This run uses the ASAP7 PDK with modified .lib files. The gates' delay, capacitance and power values were changed, so the results differ from those of the original ASAP7. The other PDK files (.lef, .gds, wire RC) are unchanged.

===== src/rtl/instruction_assembler.sv =====
// Assembles variable-length instructions from a byte stream into IR.
// Hands each complete instruction to a consumer with a valid/ready handshake.
module instruction_assembler #(
  parameter int BYTE_W    = 8,
  parameter int MAX_BYTES = 3
) (
  input  logic                        clock,
  input  logic                        reset,
  input  logic                        flush,
  input  logic [BYTE_W-1:0]           rom_byte,
  input  logic                        byte_valid,
  output logic                        byte_ready,
  input  logic [2:0]                  opcode_len,
  output logic [MAX_BYTES*BYTE_W-1:0] IR,
  output logic [2:0]                  ir_len,
  output logic                        ir_valid,
  input  logic                        ir_ready,
  output logic [2:0]                  byte_count
);

  localparam int IR_W = MAX_BYTES * BYTE_W;
  localparam logic [2:0] MAX_L = 3'(MAX_BYTES);

  typedef enum logic [1:0] {
    EMPTY   = 2'd0,
    COLLECT = 2'd1,
    HOLD    = 2'd2
  } state_t;

  state_t            r_state;
  logic [IR_W-1:0]   r_ir;
  logic [2:0]        r_tgt;
  logic [2:0]        r_cnt;
  logic              r_valid;

  logic [2:0]        w_tgt;
  logic [2:0]        w_slot;
  logic [2:0]        w_cnt_nx;
  logic              w_acc;

  // Length 0 means a bare opcode; anything longer than IR can hold is capped.
  always_comb begin
    w_tgt = opcode_len;
    if (opcode_len == 3'd0) w_tgt = 3'd1;
    else if (opcode_len > MAX_L) w_tgt = MAX_L;
  end

  assign w_acc    = byte_valid && byte_ready;
  assign w_cnt_nx = r_cnt + 3'd1;
  assign w_slot   = MAX_L - 3'd1 - r_cnt;

  always_ff @(posedge clock or posedge reset) begin
    if (reset) begin
      r_state <= EMPTY;
      r_ir    <= '0;
      r_tgt   <= '0;
      r_cnt   <= '0;
      r_valid <= 1'b0;
    end else if (flush) begin
      r_state <= EMPTY;
      r_ir    <= '0;
      r_tgt   <= '0;
      r_cnt   <= '0;
      r_valid <= 1'b0;
    end else begin
      unique case (r_state)
        EMPTY: begin
          if (w_acc) begin
            r_ir                      <= '0;
            r_ir[IR_W-1 -: BYTE_W]    <= rom_byte;
            r_cnt                     <= 3'd1;
            r_tgt                     <= w_tgt;
            if (w_tgt == 3'd1) begin
              r_state <= HOLD;
              r_valid <= 1'b1;
            end else begin
              r_state <= COLLECT;
            end
          end
        end
        COLLECT: begin
          if (w_acc) begin
            for (int s = 0; s < MAX_BYTES; s++) begin
              if (3'(s) == w_slot) r_ir[s*BYTE_W +: BYTE_W] <= rom_byte;
            end
            r_cnt <= w_cnt_nx;
            if (w_cnt_nx == r_tgt) begin
              r_state <= HOLD;
              r_valid <= 1'b1;
            end
          end
        end
        HOLD: begin
          if (ir_ready) begin
            r_state <= EMPTY;
            r_valid <= 1'b0;
            r_cnt   <= 3'd0;
          end
        end
        default: begin
          r_state <= EMPTY;
          r_valid <= 1'b0;
        end
      endcase
    end
  end

  assign byte_ready = (r_state != HOLD);
  assign IR         = r_ir;
  assign ir_len     = r_tgt;
  assign ir_valid   = r_valid;
  assign byte_count = r_cnt;

endmodule


===== config.mk =====
export PLATFORM = asap7
export DESIGN_NAME = instruction_assembler
export DESIGN_NICKNAME = d
export VERILOG_FILES = /design/src/rtl/instruction_assembler.sv
export SDC_FILE = /design/constraint.sdc
export NUM_CORES = 1
export LEC_CHECK = 0
export BC_NLDM_LIB_FILES = /design/modified/asap7sc7p5t_AO_RVT_FF_nldm_211120.lib /design/modified/asap7sc7p5t_INVBUF_RVT_FF_nldm_220122.lib /design/modified/asap7sc7p5t_OA_RVT_FF_nldm_211120.lib /design/modified/asap7sc7p5t_SIMPLE_RVT_FF_nldm_211120.lib /design/modified/asap7sc7p5t_SEQ_RVT_FF_nldm_220123.lib
export BUFFER_PORTS_ARGS = -buffer_cell BUFx3_ASAP7_75t_R
export CORE_UTILIZATION = 48
export CORNER = BC
export CTS_CLUSTER_SIZE = 20
export DETAILED_ROUTE_END_ITERATION = 8
export MAX_ROUTING_LAYER = M5
export PLACE_DENSITY = 0.7
export SETUP_SLACK_MARGIN = 50.0
export SYNTH_ARGS = -nofsm -noshare
export SYNTH_HDL_FRONTEND = slang
export SYNTH_SLANG_ARGS = --single-unit
export TNS_END_PERCENT = 50

===== constraint.sdc =====
# times in ps, capacitances in fF
create_clock -name clock -period 180 [get_ports clock]
set_input_delay 36 -clock clock [delete_from_list [all_inputs] [get_ports clock]]
set_output_delay 36 -clock clock [all_outputs]
set_load 0.5 [all_outputs]

===== asap7_excerpts/config.mk =====
# Some lines of asap7/config.mk
# A value set with ?= is a default, which the design's own settings replace.
export DONT_USE_CELLS          = *x1p*_ASAP7* *xp*_ASAP7*
export DONT_USE_CELLS          += SDF* ICG*
export IO_PLACER_H             ?= M4
export IO_PLACER_V             ?= M5
export PLACE_DENSITY ?= 0.60
export MIN_ROUTING_LAYER       ?= M2
export MIN_CLK_ROUTING_LAYER   ?= M4
export MAX_ROUTING_LAYER       ?= M7

===== asap7_excerpts/tech.lef =====
# Some lines of asap7/lef/asap7_tech_1x_201209.lef
LAYER M1
  TYPE ROUTING ;
  DIRECTION VERTICAL ;
  PITCH 0.036 ;
  WIDTH 0.018 ;
END M1
LAYER M2
  TYPE ROUTING ;
  DIRECTION HORIZONTAL ;
  WIDTH 0.018 ;
  PITCH 0.045 0.036 ;
END M2
LAYER M3
  TYPE ROUTING ;
  DIRECTION VERTICAL ;
  PITCH 0.036 ;
  WIDTH 0.018 ;
END M3
LAYER M4
  TYPE ROUTING ;
  DIRECTION HORIZONTAL ;
  PITCH 0.048 ;
  WIDTH 0.024 ;
END M4
LAYER M5
  TYPE ROUTING ;
  DIRECTION VERTICAL ;
  PITCH 0.048 ;
  WIDTH 0.024 ;
END M5
LAYER M6
  TYPE ROUTING ;
  DIRECTION HORIZONTAL ;
  PITCH 0.064 ;
  WIDTH 0.032 ;
END M6
LAYER M7
  TYPE ROUTING ;
  DIRECTION VERTICAL ;
  PITCH 0.064 ;
  WIDTH 0.032 ;
  TYPE ROUTING ;
  DIRECTION VERTICAL ;
END M7
# Some lines of asap7/lef/asap7sc7p5t_28_R_1x_220121a.lef
SITE asap7sc7p5t
  CLASS CORE ;
  SIZE 0.054 BY 0.270 ;
END asap7sc7p5t

===== asap7_excerpts/setRC.tcl =====
# Some lines of asap7/setRC.tcl
# Resistance in kohm and capacitance in fF, per um of wire. Final timing uses extracted values instead.
set_layer_rc -layer M2 -resistance 4.62311E-02 -capacitance 1.84542E-01
set_layer_rc -layer M3 -resistance 3.63251E-02 -capacitance 1.53955E-01
set_layer_rc -layer M4 -resistance 2.03083E-02 -capacitance 1.89434E-01
set_layer_rc -layer M5 -resistance 1.93005E-02 -capacitance 1.71593E-01
set_layer_rc -layer M6 -resistance 1.18619E-02 -capacitance 1.76146E-01
set_layer_rc -layer M7 -resistance 1.25311E-02 -capacitance 1.47030E-01
set_wire_rc -signal -resistance 3.23151E-02 -capacitance 1.73323E-01
set_wire_rc -clock -resistance 5.13971E-02 -capacitance 1.44549E-01

===== asap7_excerpts/modified/cells.lib =====
/* modified .lib (not the original values) */
/* Excerpt of the modified library that the flow read. Cells: for some kinds of gate, the type with
   the most total area after synthesis (run 1). It also covers part of the worst setup path after
   layout (run 1). Some of that path's arcs have their delay table, with only the index points near
   the path's slews and loads. Where several tables fit an arc's edges, the slowest sets its delay;
   tables that set no delay on this path are left out. Further tables are examples, with their first
   few index points only. Units and nominal conditions, the same in each file, are given once.
   Everything else is left out. */
/* /design/modified/asap7sc7p5t_AO_RVT_FF_nldm_211120.lib (modified) */
library (asap7sc7p5t_AO_RVT_FF_nldm_211120) {
  delay_model : table_lookup;
  capacitive_load_unit (1,ff);
  leakage_power_unit : "1pW";
  time_unit : "1ps";
  voltage_unit : "1V";
  nom_voltage : 0.77;
  lu_table_template (delay_template_7x7_x1) {
    variable_1 : input_net_transition;
    variable_2 : total_output_net_capacitance;
  }
  cell (AO21x1_ASAP7_75t_R) {
    area : 0.08748;
    leakage_power () {
      value : 101.699;
    }
    pin (Y) {
      direction : output;
      function : "(A1 * A2) + (B)";
      timing () {
        related_pin : "A1";
        timing_sense : positive_unate;
        timing_type : combinational;
        cell_rise (delay_template_7x7_x1) {
          index_1 ("5, 10");
          index_2 ("0.72, 1.44, 2.88");
          values ( \
            "7.26024, 8.5996, 10.9986", \
            "7.7772, 9.11875, 11.5146" \
          );
        }
      }
    }
    pin (A1) {
      direction : input;
      capacitance : 0.719209;
    }
    pin (A2) {
      direction : input;
      capacitance : 0.735641;
    }
    pin (B) {
      direction : input;
      capacitance : 0.735977;
    }
  }
}
/* /design/modified/asap7sc7p5t_INVBUF_RVT_FF_nldm_220122.lib (modified) */
library (asap7sc7p5t_INVBUF_RVT_FF_nldm_211120) {
  lu_table_template (delay_template_7x7_x1) {
    variable_1 : input_net_transition;
    variable_2 : total_output_net_capacitance;
  }
  power_lut_template (power_template_7x7_x1) {
    variable_1 : input_transition_time;
    variable_2 : total_output_net_capacitance;
  }
  cell (BUFx6f_ASAP7_75t_R) {
    area : 0.1458;
    leakage_power () {
      value : 490.548;
    }
    pin (Y) {
      direction : output;
      function : "A";
      timing () {
        related_pin : "A";
        timing_sense : positive_unate;
        timing_type : combinational;
        cell_fall (delay_template_7x7_x1) {
          index_1 ("10, 20");
          index_2 ("2.88, 5.76");
          values ( \
            "11.494, 12.8863", \
            "14.1389, 15.5528" \
          );
        }
      }
    }
    pin (A) {
      direction : input;
      capacitance : 1.33316;
    }
  }
  cell (INVx1_ASAP7_75t_R) {
    area : 0.04374;
    leakage_power () {
      value : 28.3761;
    }
    pin (Y) {
      direction : output;
      function : "!A";
      internal_power () {
        related_pin : "A";
        rise_power (power_template_7x7_x1) {
          index_1 ("5, 10, 20");
          index_2 ("0.72, 1.44, 2.88");
          values ( \
            "0.156114, 0.160783, 0.164614", \
            "0.150311, 0.153121, 0.155965", \
            "0.152338, 0.153436, 0.154352" \
          );
        }
      }
    }
    pin (A) {
      direction : input;
      capacitance : 0.854645;
    }
  }
  cell (INVx8_ASAP7_75t_R) {
    area : 0.1458;
    pin (Y) {
      direction : output;
      function : "!A";
      timing () {
        related_pin : "A";
        timing_sense : negative_unate;
        timing_type : combinational;
        cell_fall (delay_template_7x7_x1) {
          index_1 ("10, 20, 40, 80");
          index_2 ("5.76, 11.52, 23.04");
          values ( \
            "5.16201, 7.01728, 10.002", \
            "6.4231, 8.83263, 12.5706", \
            "7.92467, 11.2347, 16.2271", \
            "9.78757, 14.1356, 20.7263" \
          );
        }
      }
    }
    pin (A) {
      direction : input;
      capacitance : 6.40174;
    }
  }
}
/* /design/modified/asap7sc7p5t_OA_RVT_FF_nldm_211120.lib (modified) */
library (asap7sc7p5t_OA_RVT_FF_nldm_211120) {
  lu_table_template (delay_template_7x7_x1) {
    variable_1 : input_net_transition;
    variable_2 : total_output_net_capacitance;
  }
  power_lut_template (power_template_7x7_x1) {
    variable_1 : input_transition_time;
    variable_2 : total_output_net_capacitance;
  }
  cell (OAI21x1_ASAP7_75t_R) {
    area : 0.11664;
    leakage_power () {
      value : 165.75;
    }
    pin (Y) {
      direction : output;
      function : "(!A1 * !A2) + (!B)";
      timing () {
        related_pin : "B";
        timing_sense : negative_unate;
        timing_type : combinational;
        when : "(!A1 * A2)";
        cell_rise (delay_template_7x7_x1) {
          index_1 ("5, 10, 20");
          index_2 ("0.72, 1.44, 2.88");
          values ( \
            "3.34132, 4.10267, 5.60404", \
            "4.27007, 5.23735, 6.83905", \
            "5.55682, 6.87248, 8.96517" \
          );
        }
      }
      internal_power () {
        related_pin : "B";
        when : "(!A1 * A2)";
        rise_power (power_template_7x7_x1) {
          index_1 ("5, 10, 20");
          index_2 ("0.72, 1.44");
          values ( \
            "0.318315, 0.32447", \
            "0.310941, 0.314655", \
            "0.311029, 0.313848" \
          );
        }
      }
    }
    pin (A1) {
      direction : input;
      capacitance : 1.83403;
    }
    pin (A2) {
      direction : input;
      capacitance : 1.5968;
    }
    pin (B) {
      direction : input;
      capacitance : 2.04076;
    }
  }
}
/* /design/modified/asap7sc7p5t_SIMPLE_RVT_FF_nldm_211120.lib (modified) */
library (asap7sc7p5t_SIMPLE_RVT_FF_nldm_250407) {
  lu_table_template (delay_template_7x7) {
    variable_1 : input_net_transition;
    variable_2 : total_output_net_capacitance;
  }
  cell (AND4x1_ASAP7_75t_R) {
    area : 0.10206;
    cell_leakage_power : 69.9763;
    leakage_power () {
      value : 69.9763;
    }
    pin (Y) {
      direction : output;
      function : "(A * B * C * D)";
      timing () {
        related_pin : "A";
        timing_sense : positive_unate;
        timing_type : combinational;
        cell_rise (delay_template_7x7) {
          index_1 ("5, 10, 20");
          index_2 ("0.72, 1.44, 2.88");
          values ( \
            "13.7047, 15.7821, 19.2694", \
            "14.5382, 16.6146, 20.0932", \
            "16.4038, 18.4709, 21.9389" \
          );
        }
      }
    }
    pin (A) {
      direction : input;
      capacitance : 0.697045;
    }
    pin (B) {
      direction : input;
      capacitance : 0.650691;
    }
    pin (C) {
      direction : input;
      capacitance : 0.648838;
    }
    pin (D) {
      direction : input;
      capacitance : 0.667859;
    }
  }
  cell (NAND2x1_ASAP7_75t_R) {
    area : 0.08748;
    cell_leakage_power : 107.344;
    leakage_power () {
      value : 107.344;
    }
    pin (Y) {
      direction : output;
      function : "(!A) + (!B)";
      timing () {
        related_pin : "A";
        timing_sense : negative_unate;
        timing_type : combinational;
        cell_rise (delay_template_7x7) {
          index_1 ("5, 10");
          index_2 ("0.72, 1.44");
          values ( \
            "5.81621, 7.3179", \
            "7.04549, 8.55615" \
          );
        }
      }
    }
    pin (A) {
      direction : input;
      capacitance : 1.07898;
    }
    pin (B) {
      direction : input;
      capacitance : 1.08055;
    }
  }
  cell (NOR2x2_ASAP7_75t_R) {
    area : 0.1458;
    cell_leakage_power : 100.923;
    leakage_power () {
      value : 100.923;
    }
    pin (Y) {
      direction : output;
      function : "(!A * !B)";
      timing () {
        related_pin : "A";
        timing_sense : negative_unate;
        timing_type : combinational;
        cell_rise (delay_template_7x7) {
          index_1 ("5, 10");
          index_2 ("1.44, 2.88, 5.76");
          values ( \
            "4.6442, 5.95537, 8.51557", \
            "5.46142, 6.81822, 9.394" \
          );
        }
      }
    }
    pin (A) {
      direction : input;
      capacitance : 2.08723;
    }
    pin (B) {
      direction : input;
      capacitance : 2.20431;
    }
  }
  cell (OR3x1_ASAP7_75t_R) {
    area : 0.08748;
    pin (Y) {
      direction : output;
      function : "(A) + (B) + (C)";
      timing () {
        related_pin : "B";
        timing_sense : positive_unate;
        timing_type : combinational;
        cell_fall (delay_template_7x7) {
          index_1 ("5, 10");
          index_2 ("11.52, 23.04, 46.08");
          values ( \
            "27.7916, 43.5533, 74.956", \
            "28.4163, 44.184, 75.5879" \
          );
        }
      }
    }
    pin (A) {
      direction : input;
      capacitance : 0.92171;
    }
    pin (B) {
      direction : input;
      capacitance : 0.864594;
    }
    pin (C) {
      direction : input;
      capacitance : 0.911238;
    }
  }
  cell (OR4x1_ASAP7_75t_R) {
    area : 0.10206;
    cell_leakage_power : 60.0953;
    leakage_power () {
      value : 60.0953;
    }
    pin (Y) {
      direction : output;
      function : "(A) + (B) + (C) + (D)";
    }
    pin (A) {
      direction : input;
      capacitance : 0.926271;
    }
    pin (B) {
      direction : input;
      capacitance : 0.865239;
    }
    pin (C) {
      direction : input;
      capacitance : 0.863391;
    }
    pin (D) {
      direction : input;
      capacitance : 0.888925;
    }
  }
  cell (OR4x2_ASAP7_75t_R) {
    area : 0.11664;
    pin (Y) {
      direction : output;
      function : "(A) + (B) + (C) + (D)";
      timing () {
        related_pin : "C";
        timing_sense : positive_unate;
        timing_type : combinational;
        cell_fall (delay_template_7x7) {
          index_1 ("20, 40, 80");
          index_2 ("1.44, 2.88");
          values ( \
            "19.9255, 21.8576", \
            "21.918, 23.8539", \
            "25.0695, 27.0757" \
          );
        }
      }
    }
    pin (A) {
      direction : input;
      capacitance : 0.926304;
    }
    pin (B) {
      direction : input;
      capacitance : 0.865698;
    }
    pin (C) {
      direction : input;
      capacitance : 0.862473;
    }
    pin (D) {
      direction : input;
      capacitance : 0.887898;
    }
  }
  cell (TIEHIx1_ASAP7_75t_R) {
    area : 0.04374;
    cell_leakage_power : 1.41835;
    leakage_power () {
      value : 1.41835;
    }
    pin (H) {
      direction : output;
      function : "1";
    }
  }
  cell (XNOR2x2_ASAP7_75t_R) {
    area : 0.16038;
    cell_leakage_power : 196.044;
    leakage_power () {
      value : 196.044;
    }
    pin (Y) {
      direction : output;
      function : "(A * B) + (!A * !B)";
      timing () {
        related_pin : "A";
        timing_sense : non_unate;
        timing_type : combinational;
        cell_rise (delay_template_7x7) {
          index_1 ("5, 10, 20");
          index_2 ("1.44, 2.88, 5.76");
          values ( \
            "13.2706, 14.7217, 17.327", \
            "14.01, 15.4646, 18.0673", \
            "15.3043, 16.757, 19.3664" \
          );
        }
      }
    }
    pin (A) {
      direction : input;
      capacitance : 1.3528;
    }
    pin (B) {
      direction : input;
      capacitance : 1.26792;
    }
  }
}
/* /design/modified/asap7sc7p5t_SEQ_RVT_FF_nldm_220123.lib (modified) */
library (asap7sc7p5t_SEQ_RVT_FF_nldm_220123) {
  lu_table_template (delay_template_7x7) {
    variable_1 : input_net_transition;
    variable_2 : total_output_net_capacitance;
  }
  power_lut_template (passive_power_template_7x1) {
    variable_1 : input_transition_time;
  }
  cell (DFFASRHQNx1_ASAP7_75t_R) {
    area : 0.37908;
    leakage_power () {
      value : 341.301;
    }
    pin (QN) {
      direction : output;
      function : "IQN";
      timing () {
        related_pin : "CLK";
        timing_sense : non_unate;
        timing_type : rising_edge;
        cell_rise (delay_template_7x7) {
          index_1 ("20, 40, 80");
          index_2 ("2.88, 5.76, 11.52");
          values ( \
            "30.8301, 36.7343, 46.7955", \
            "33.2263, 39.1301, 49.1872", \
            "36.3657, 42.2659, 52.3284" \
          );
        }
      }
    }
    pin (CLK) {
      direction : input;
      capacitance : 0.654098;
      internal_power () {
        when : "(!D * !RESETN * !SETN * !QN)";
        rise_power (passive_power_template_7x1) {
          index_1 ("5, 10, 20");
          values ( \
            "0.28098, 0.276914, 0.272976" \
          );
        }
      }
    }
    pin (D) {
      direction : input;
      capacitance : 0.810458;
    }
    pin (RESETN) {
      direction : input;
      capacitance : 1.04378;
    }
    pin (SETN) {
      direction : input;
      capacitance : 1.5138;
    }
    ff (IQN,IQNN) {
      clear : "!SETN";
      clocked_on : "CLK";
      next_state : "!D";
      preset : "!RESETN";
    }
  }
}

# results with the modified .lib
# Word-level counts from Yosys, hierarchy flattened
# Cells that the tools add are included.
[totals] ff_bits=33 elab_cells=71
[classes] add_sub_neg=2 n_lt_le_gt_ge=1 eq_ne=15 mux=31 n_reduce_logical=15
[op_table] cell="two-way mux 24 bit" count=3
[op_table] cell="case mux 24 bit (2 select lines)" count=1
[op_table] cell="two-way mux 3 bit" count=9
[op_table] cell="two-way mux 8 bit" count=3
[op_table] cell="inequality test 3 bit, second input constant" count=8
[op_table] cell="AND reduction 4 bit" count=5
[op_table] cell="two-way mux 2 bit" count=6
[op_table] cell="case mux 3 bit (3 select lines)" count=1
[op_table] cell="logical NOT 3 bit" count=2
[op_table] cell="two-way mux 1 bit" count=6
[op_table] cell="case mux 2 bit (3 select lines)" count=1
[op_table] cell="AND reduction 5 bit" count=1
[op_table] cell="nonzero test 2 bit" count=2
[op_table] cell="nonzero test 4 bit" count=1
[op_table] cell="adder 3 x 1 -> 3 bit, second input constant" count=1
[op_table] cell="== test 1 x 3 -> 1 bit, first input constant" count=1
[op_table] cell="== test 2 x 3 -> 1 bit, first input constant" count=1
[op_table] cell="== test 3 x 1 -> 1 bit, second input constant" count=1
[op_table] cell="== test 3 bit" count=1
[op_table] cell="> comparator 3 x 2 -> 1 bit, second input constant" count=1
[op_table] cell="case mux 1 bit (3 select lines)" count=1
[op_table] cell="nonzero test 3 bit" count=1
[op_table] cell="subtractor 2 x 3 -> 3 bit, first input constant" count=1
[op_table] cell="== test 2 x 1 -> 1 bit, second input constant" count=1
[op_table] cell="other kinds (5)" count=5

# Longest topological paths before layout
# Gate-level depths: netlist (run 1).
[logic_depth] depth_word=8 depth_mapped=7 depth_no_buf=4

# Worst setup path before layout (run 1)
# OpenSTA, ideal clock, no wires.
[synth_path] path_kind="input -> register" start="input port flush" end="register r_ir[16] (netlist: IR[16])" setup_ps=8.9 t_arrival_ps=109.9 required_time_ps=171.1 slack_ps=61.3 stages=5 path_buffers=2 cell_sequence="BUFx6f -> INVx1 -> BUFx2 -> AND4x1 -> AO21x1"
[synth_between] elab_chain_cells=2 elab_cells_between_ends=6
[synth_rtl] element="start: declaration" line_no="9" text="input logic flush,"
[synth_rtl] element="inequality test 3 bit (no line) or nonzero test 3 bit (tied branches)"
[synth_rtl] element="AND reduction 4 bit (no line)"
[synth_rtl] element="end signal: indexed assignment" line_no="70" text="r_ir[IR_W-1 -: BYTE_W] <= rom_byte;"
[synth_rtl] element="end signal: indexed assignment" line_no="84" text="if (3'(s) == w_slot) r_ir[s*BYTE_W +: BYTE_W] <= rom_byte;"
[synth_rtl] element="end: declaration" line_no="31" text="logic [IR_W-1:0] r_ir;"
# Parallel ways exist; a longest one is shown, timed or not.
# A chain may end at the register's enable or synchronous reset.

# Final worst setup path (run 1)
[layout_path] start="register r_state[1]" end="register r_ir[3] (netlist: IR[3])"
[layout_between] elab_chain_cells=4 elab_cells_between_ends=11
[layout_rtl] element="start: declaration" line_no="30" text="state_t r_state;"
[layout_rtl] element="start signal: assignment" line_no="54" text="r_state <= EMPTY;"
[layout_rtl] element="start signal: assignment" line_no="60" text="r_state <= EMPTY;"
[layout_rtl] element="start signal: assignment" line_no="74" text="r_state <= HOLD;"
[layout_rtl] element="inequality test 2 bit" line_no="108" text="assign byte_ready = (r_state != HOLD);"
[layout_rtl] element="logical AND 1 bit" line_no="48" text="assign w_acc = byte_valid && byte_ready;"
[layout_rtl] element="inequality test 3 bit (no line)"
[layout_rtl] element="AND reduction 4 bit (no line)"
# Parallel ways exist; a longest one is shown, timed or not.

# Cells and area after synthesis (run 1), for the excerpt's cell types
[synth_cells_by_type] lib_cell="DFFASRHQNx1" count=32 area_um2=12.131
[synth_cells_by_type] lib_cell="OAI21x1" count=20 area_um2=2.333
[synth_cells_by_type] lib_cell="INVx1" count=43 area_um2=1.881
[synth_cells_by_type] lib_cell="OR4x1" count=17 area_um2=1.735
[synth_cells_by_type] lib_cell="AND4x1" count=13 area_um2=1.327
[synth_cells_by_type] lib_cell="AO21x1" count=14 area_um2=1.225
[synth_cells_by_type] lib_cell="BUFx6f" count=8 area_um2=1.166
[synth_cells_by_type] lib_cell="OR4x2" count=6 area_um2=0.700
[synth_cells_by_type] lib_cell="OR3x1" count=5 area_um2=0.437
[synth_cells_by_type] lib_cell="NAND2x1" count=2 area_um2=0.175
[synth_cells_by_type] lib_cell="XNOR2x2" count=1 area_um2=0.160
[synth_cells_by_type] lib_cell="INVx8" count=1 area_um2=0.146
[synth_cells_by_type] lib_cell="NOR2x2" count=1 area_um2=0.146
[synth_cells_by_type] lib_cell="TIEHIx1" count=1 area_um2=0.044
[synth_cells_by_type] lib_cell="other types (23)" count=34 area_um2=3.922
[synth_cells_by_type] lib_cell="all cells" count=198 area_um2=27.527

# Slew, load and delay along the final worst setup path (run 1)
# With extracted wires. A load is pins plus wire; the timer also models wire resistance, so a delay can differ from the table's value at that load.
[layout_launch] path_kind="register -> register" launch_clock_arrival_ps=33.1
[layout_arcs] lib_cell="DFFASRHQNx1" pins="CLK -> QN" edge_in_out="rise -> rise" input_wire_delay_ps=0.0 input_transition_ps=22.9 fanout=2 output_load_fF=7.36 cell_delay_ps=39.5
[layout_arcs] lib_cell="INVx8" pins="A -> Y" edge_in_out="rise -> fall" input_wire_delay_ps=0.7 input_transition_ps=33.4 fanout=6 output_load_fF=6.02 cell_delay_ps=7.4
[layout_arcs] lib_cell="BUFx6f" pins="A -> Y" edge_in_out="fall -> fall" input_wire_delay_ps=0.7 input_transition_ps=10.0 fanout=2 output_load_fF=2.42 cell_delay_ps=11.2
[layout_arcs] lib_cell="OR3x1" pins="B -> Y" edge_in_out="fall -> fall" input_wire_delay_ps=0.2 input_transition_ps=4.8 fanout=19 output_load_fF=19.22 cell_delay_ps=36.4
[layout_arcs] lib_cell="OR4x2" pins="C -> Y" edge_in_out="fall -> fall" input_wire_delay_ps=3.9 input_transition_ps=63.7 fanout=1 output_load_fF=2.09 cell_delay_ps=24.6
[layout_arcs] lib_cell="OAI21x1" pins="B -> Y" edge_in_out="fall -> rise" input_wire_delay_ps=0.2 input_transition_ps=8.6 fanout=1 output_load_fF=0.94 cell_delay_ps=4.3
[layout_path_end] t_arrival_ps=162.2 required_time_ps=205.5 slack_ps=43.2

# results with the modified .lib
==> flow_summary.yaml, run 1 <==
layout:
  area_growth_pct: 29.1
  fin_nets: 305
  drive_above_1_share_pct: 35.5
  n_antenna_cell: 0
  fillerInstances: 302
worst_setup_path:
  critPathBufInv: 2
  cp.arrival_ps: 162
  crit_slowest_cell: "DFFASRHQNx1"
  r2r_end: "IR[3]$_DFFE_PP0P_"
  worst-r2r-cell-count: 5
  crit_start: "r_state[1]$_DFFE_PP0P_"
  path_depth: 5
  path_cells: "INVx8, BUFx6f, OR3x1, OR4x2, OAI21x1"
  reg2reg_from: "r_state[1]$_DFFE_PP0P_"
  worstPathRequired_ps: 205
  crit_family: "simple AND/OR/NAND/NOR gates"
  cp-endpoint: "IR[3]$_DFFE_PP0P_"
  cp-start-kind: "flip-flop"
  cp_max_fo: 19
  cp-end-kind: "flip-flop"
  worst-setup-path-type: "flip-flop to flip-flop"
  max_stage_delay_ps: 40
  r2r_setup_slack_ps: 43
power:
  peakVddDrop_v: 0.00447
  power_leakage_nw: 29.5
  powerDensity_nw_per_um2: 19500
  finalPower_mw: 0.694
placed_design:
  dp_hpwl_microns: 414
  port_buffers: 46
  place_congestion: 0.551
timing:
  tightest_slew_ps: 87.1
  fin_crit_sh_pct: 76.0
  rsz0062_at_grt: "yes"
  period_needed_ps: 137
  relSlewSlack_pct: 72.8
  fmax_mhz: 7310
  finalHoldViolations: 0
  fin_setup_tns_ps: 0
  fin_skew_ps: 2.73
  slew_violations: 0
  setup_viol: 0
grt:
  grt_pass1_wl_microns: 913
  overflow: 0
  first_global_vias: 1943
  track_usage_pct: 10.3
  grt_max_degree: 33
cts:
  cts.htree.levels: 2
  clock-sinks: 32
  clkLatencyLatePin_ps: 34
  cts_made_buffers: 5
  cts_tree: "done"
  clk_pin_slew_worst_paths_ps: 25
  clock_tree.root_cell: "BUFx2"
  clockBufferDepth: 2
floorplan:
  rows: 27
  floorplan.initialDensity_pct: 50.3
  ios: 48
  die_h_microns: 9.57
  design.core.area_sq_um: 54.7
  die_area_sq_um: 91.6
  die_w_microns: 9.57
routing:
  firstDrtPassIters: 4
  avgViaCountPerCell: 6.16
  m3_length_microns: 247
  wl_m2_microns: 231
  wl_m4_microns: 62
  wl_per_cell_microns: 1.64
  ant_nets: 0
  first_iter_violations: 57
  wl_microns: 565
  dr_total_vias: 2120
  drc: 0
yosys:
  yosys.area.top_type_share_pct: 44.1
  ys_seq_area_share_pct: 44.1
  synth.top_cells.by_count: "43 x INVx1, 32 x DFFASRHQNx1, 20 x OAI21x1"
  synth_cell_type_count: 37
  yosysWarnings: 1
  synthCells: 198
  synth_area_sq_um: 27.5
  synth_top_area_cell: "DFFASRHQNx1"
  ys.flop_type: "DFFASRHQNx1"
  avgSynthCellArea_sq_um: 0.139
  async_reset_ff_share_pct: 100
  synth_most_common_cell: "INVx1"
  synth-seq-cells: 32
  synthTopCellsByArea: "DFFASRHQNx1 44%, OAI21x1 8.5%, INVx1 6.8%"
min_path:
  min_path_type: "input pin to flip-flop"
  hold_depth: 3
status:
  outcome: "completed"
run:
  maxCapViolCount: 0
[cells in the final DEF, fill, tap and decap left out, types with 2 or more instances in the layout]
| cell type | netlist | final |
|---|---|---|
| NAND2x1 | 2 | 2 |
| OR5x1 | 2 | 2 |
| OR3x1 | 5 | 5 |
| DFFASRHQNx1 | 32 | 32 |
| BUFx6f | 8 | 4 |
| BUFx3 | 3 | 66 |
| INVx1 | 43 | 41 |
| OA21x2 | 3 | 3 |
| AO21x1 | 14 | 14 |
| INVx2 | 1 | 4 |
| AND4x1 | 13 | 13 |
| OR4x2 | 6 | 6 |
| BUFx2 | 3 | 5 |
| AND3x1 | 3 | 3 |
| AOI21x1 | 2 | 2 |
| OR4x1 | 17 | 17 |
| TIEHIx1 | 1 | 32 |
| OAI21x1 | 20 | 20 |
[worst min-delay path by stage]
stage | start | end
3_5_place_dp | IR[8]$_DFFE_PP0P_ | IR[8]$_DFFE_PP0P_
2_1_floorplan | IR[13]$_DFFE_PP0P_ | IR[13]$_DFFE_PP0P_
6_report | rom_byte[4] | IR[20]$_DFFE_PP0P_
3_3_place_gp | IR[15]$_DFFE_PP0P_ | IR[15]$_DFFE_PP0P_
4_1_cts | rom_byte[1] | IR[17]$_DFFE_PP0P_
5_1_grt | rom_byte[1] | IR[17]$_DFFE_PP0P_
[power breakdown]
group,internal [mW],leakage (nW),total (mW),switching (mW)
sequential,0.174,5.96,0.204,0.0301
combinational,0.108,22.2,0.283,0.175
clock,0.0918,1.42,0.207,0.115
[kinds of logic after synthesis]
| logic type | count (synthesis) | synth area share, % |
|---|---|---|
| AOI/OAI and AO/OA | 43 | 17.1 |
| xor gates and xnor gates | 2 | 1.17 |
| buffers and inverters | 63 | 16.0 |
| DFF | 32 | 44.1 |
| other | 2 | 0.318 |
| and+or+nand+nor | 56 | 21.3 |
[metrics by stage]
stage	util [%]	area, sq um	hold slack, ps	setup WS [ps]	instances
CTS	63.2	34.6	17.2	42.7	334
global placement	59.4	32.5	25.4	45.2	315
global route	64.9	35.5	16.3	40.1	344
finish	64.9	35.5	17.1	43.2	344
detailed placement	59.4	32.5	25.5	44.0	315
floorplan	-	28.9	24.7	61.3	229
[layout make-up]
class	instances	area, sq um	area share (%)
clock inverter	1	0.0583	0.164
multi-input combinational	101	10.9	30.7
clock buffer	7	0.889	2.50
sequential	32	12.1	34.1
timing repair buffer	69	6.27	17.6
inverter	47	2.27	6.40
tie	33	1.44	4.06
tap	54	1.57	4.43
[worst min-delay path: cells and delay by family]
family / cells / cell delay (ps)
buf+inv: 1 / 9
simple gates: 1 / 8
compound gates: 1 / 7
[repair_timing]
item,4_1_cts,5_1_grt
setup buffers,11,10
endpoints found under the hold margin,0,0
gates resized for setup,0,2
hold buffers,0,0
cloned,0,0
setup endpoints to repair,26,29
[registers in the layout (all words and copies together) (netlist names)]
register / flops
ir_len: 2
r_state: 2
ir_valid: 1
IR: 24
byte_count: 3
[metal layers]
layer	part of all wire, %	global-route usage, %
M7	0	-
M6	0	-
M5	4.1	2.64
M4	11	3.31
M3	44	13.9
M2	41	19.1
Power figures use the tool's default switching activity.
==> run 2: changes to the inputs <==
ABC_AREA = 1   (was default)
clock period = 140 ps   (was 180 ps; I/O delays follow)
# results with the modified .lib
==> run 2 against run 1 <==
  * Total power grew 120%
  * Highest routed layer unchanged
  * Final area is 3.0% higher
  * Critical endpoint is now IR[16]$_DFFE_PP0P_
  * Core utilization rose by 3.4 points
  * Largest power group unchanged
  * Register-to-register slack got worse by 32 ps
==> flow_summary.yaml, run 2 <==
grt:
  first_global_vias: 1830
  grt_use_m2_pct: 16.8
  busiest_layer: "M2"
  grtUsagem4_pct: 2.61
  grt_pass1_wl_microns: 824
  overflow: 0
  grt_max_degree: 17
  grt_use_m3_pct: 13.5
  track_usage_pct: 9.58
cts:
  clock-sinks: 32
  cts_tree: "done"
  postCtsHoldBufs: 0
  clk_pin_slew_worst_paths_ps: 24
  cts.htree.levels: 2
  cts_made_buffers: 5
  clkLatencyLatePin_ps: 34
  clockBufferDepth: 2
  clock_tree.root_cell: "BUFx2"
layout:
  multi_input_area_sq_um: 11.2
  finalNonFillerCells: 359
  final_util_pct: 68.4
  fin_nets: 320
  layout_common_cells: "61 x BUFx3, 35 x INVx1, 32 x DFFASRHQNx1, 32 x TIEHIx1, 30 x NOR2x1"
  mostFrequentLayoutCell: "BUFx3"
  n_antenna_cell: 0
  drive_above_1_share_pct: 37.7
  area_growth_pct: 38.8
  fillerInstances: 318
  seqCellArea_sq_um: 12.1
  design_area_sq_um: 36.6
  largest_reg_flops: 24
yosys:
  synth_most_common_cell: "INVx1"
  synth_xor_area_share_pct: 1.83
  synthCells: 202
  synth_cell_type_count: 28
  synthTopCellsByArea: "DFFASRHQNx1 46%, NOR2x1 10%, AO21x1 9.0%"
  synth_simple_gate_area_share_pct: 22.7
  yosysWarnings: 1
  synth.top_cells.by_count: "38 x INVx1, 32 x DFFASRHQNx1, 31 x NOR2x1"
  synth_top_area_cell: "DFFASRHQNx1"
  synth_compound_area_share_pct: 17.2
  avgSynthCellArea_sq_um: 0.131
  synth_comb_area_leader: "simple AND/OR/NAND/NOR gates"
  ys_seq_area_share_pct: 46.0
  synth_area_sq_um: 26.4
  synth_fa_ha_area_share_pct: 0
  yosys.area.top_type_share_pct: 46.0
  async_reset_ff_share_pct: 100
  ys.flop_type: "DFFASRHQNx1"
  synth-seq-cells: 32
routing:
  wl_per_cell_microns: 1.42
  first_iter_violations: 15
  ant_nets: 0
  avgViaCountPerCell: 5.49
  wl_microns: 511
  firstDrtPassIters: 3
  drc: 0
  dr_total_vias: 1972
status:
  outcome: "completed"
floorplan:
  design.core.area_sq_um: 53.5
  die_area_sq_um: 88.5
  die_w_microns: 9.41
  ios: 48
  die_h_microns: 9.41
  rows: 27
  floorplan.initialDensity_pct: 49.2
power:
  combinationalPowerShare_pct: 53.6
  internal_power_mw: 0.838
  finalPower_mw: 1.50
  p_sw_share_pct: 44.0
  powerDensity_nw_per_um2: 40900
  peakVddDrop_v: 0.00901
  clockPowerShare_pct: 19.3
  net-switching-power_mw: 0.659
  power_leakage_nw: 31.1
  seqPwrFrac_pct: 27.1
worst_setup_path:
  r2r_end: "IR[16]$_DFFE_PP0P_"
  r2r_setup_slack_ps: 11
  cp-end-kind: "flip-flop"
  worst-r2r-cell-count: 8
  worst-setup-path-type: "flip-flop to flip-flop"
  cp.arrival_ps: 154
  worstPathRequired_ps: 165
  cp-start-kind: "flip-flop"
  cp_max_fo: 7
  reg2reg_from: "r_state[0]$_DFFE_PP0P_"
timing:
  fin_skew_ps: 3.19
  finalHoldViolations: 0
  rsz0062_at_grt: "yes"
  fin_ws_ps: 11.0
  fmax_mhz: 7750
  fin_setup_tns_ps: 0
  setup_viol: 0
  period_needed_ps: 129
  tightest_slew_ps: 72.4
  hold_ws_ps: 10.9
  fin_crit_sh_pct: 92.1
  relSlewSlack_pct: 77.4
  slew_violations: 0
placed_design:
  dp_hpwl_microns: 377
  dp.cells: 327
  place_area_sq_um: 32.6
  place_congestion: 0.550
  port_buffers: 46
  pre_cts_ws_ps: 14.1
min_path:
  min_to: "IR[22]$_DFFE_PP0P_"
  hold_depth: 3
  min_path_type: "input pin to flip-flop"
  min_from: "rom_byte[6]"
run:
  maxCapViolCount: 0
[run 2: routing by layer]
layer,wire length [microns],vias up
M1,-,789
M5,29,0
M4,39,36
M2,202,1047
M3,239,100
M7,0,-
M6,0,0
[run 2: worst max path at each step]
stage,startpoint,to,slack [ps],cells past startpoint
after global routing,r_state[0]$_DFFE_PP0P_,byte_ready,7,4
after global placement,r_state[0]$_DFFE_PP0P_,IR[5]$_DFFE_PP0P_,16,6
after CTS,r_state[0]$_DFFE_PP0P_,byte_ready,12,4
after detailed placement,r_state[0]$_DFFE_PP0P_,IR[4]$_DFFE_PP0P_,14,6
final,r_state[0]$_DFFE_PP0P_,IR[16]$_DFFE_PP0P_,11,8
after floorplan,r_state[1]$_DFFE_PP0P_,IR[8]$_DFFE_PP0P_,23,9
[run 2: what timing repair did]
action                     in CTS  in global routing
gates cloned                    0                  2
setup buffers                  13                  9
pin swaps                       3                  3
gates resized for setup         5                 13
setup endpoints to repair      63                 63
[run 2: cell type report]
class	instances	share of cell area, %
flip-flops and latches	32	33.1
multi-input cells	116	30.6
repair buffers	74	19.6
inverters	42	5.46
well taps	54	4.30
tie cells	33	3.94
clock buffers	8	2.99
[run 2: power groups by stage]
stage	Combinational, mW	Sequential [mW]	Clock [mW]
4_1_cts	0.720	0.407	0.292
5_1_grt	0.840	0.412	0.302
3_5_place_dp	0.618	0.438	0
2_1_floorplan	0.553	0.395	0
6_report	0.803	0.406	0.289
3_3_place_gp	0.615	0.439	0
[run 2: logic make-up (layout without fill, tap and decap cells)]
kind of cell	after synthesis	after routing
and+or+nand+nor	67	67
buffers and inverters	52	124
xor gates and xnor gates	3	3
DFF	32	32
other	2	33
AOI/OAI and AO/OA	46	46
[run 2: worst max-delay path, stage by stage (launching register included)]
cell	delay (ps)
DFFASRHQNx1	37
INVx3	9
BUFx3	12
BUFx6f	11
NAND2x2	7
OA21x2	17
BUFx6f	13
NOR2x1	5
AO21x1	7
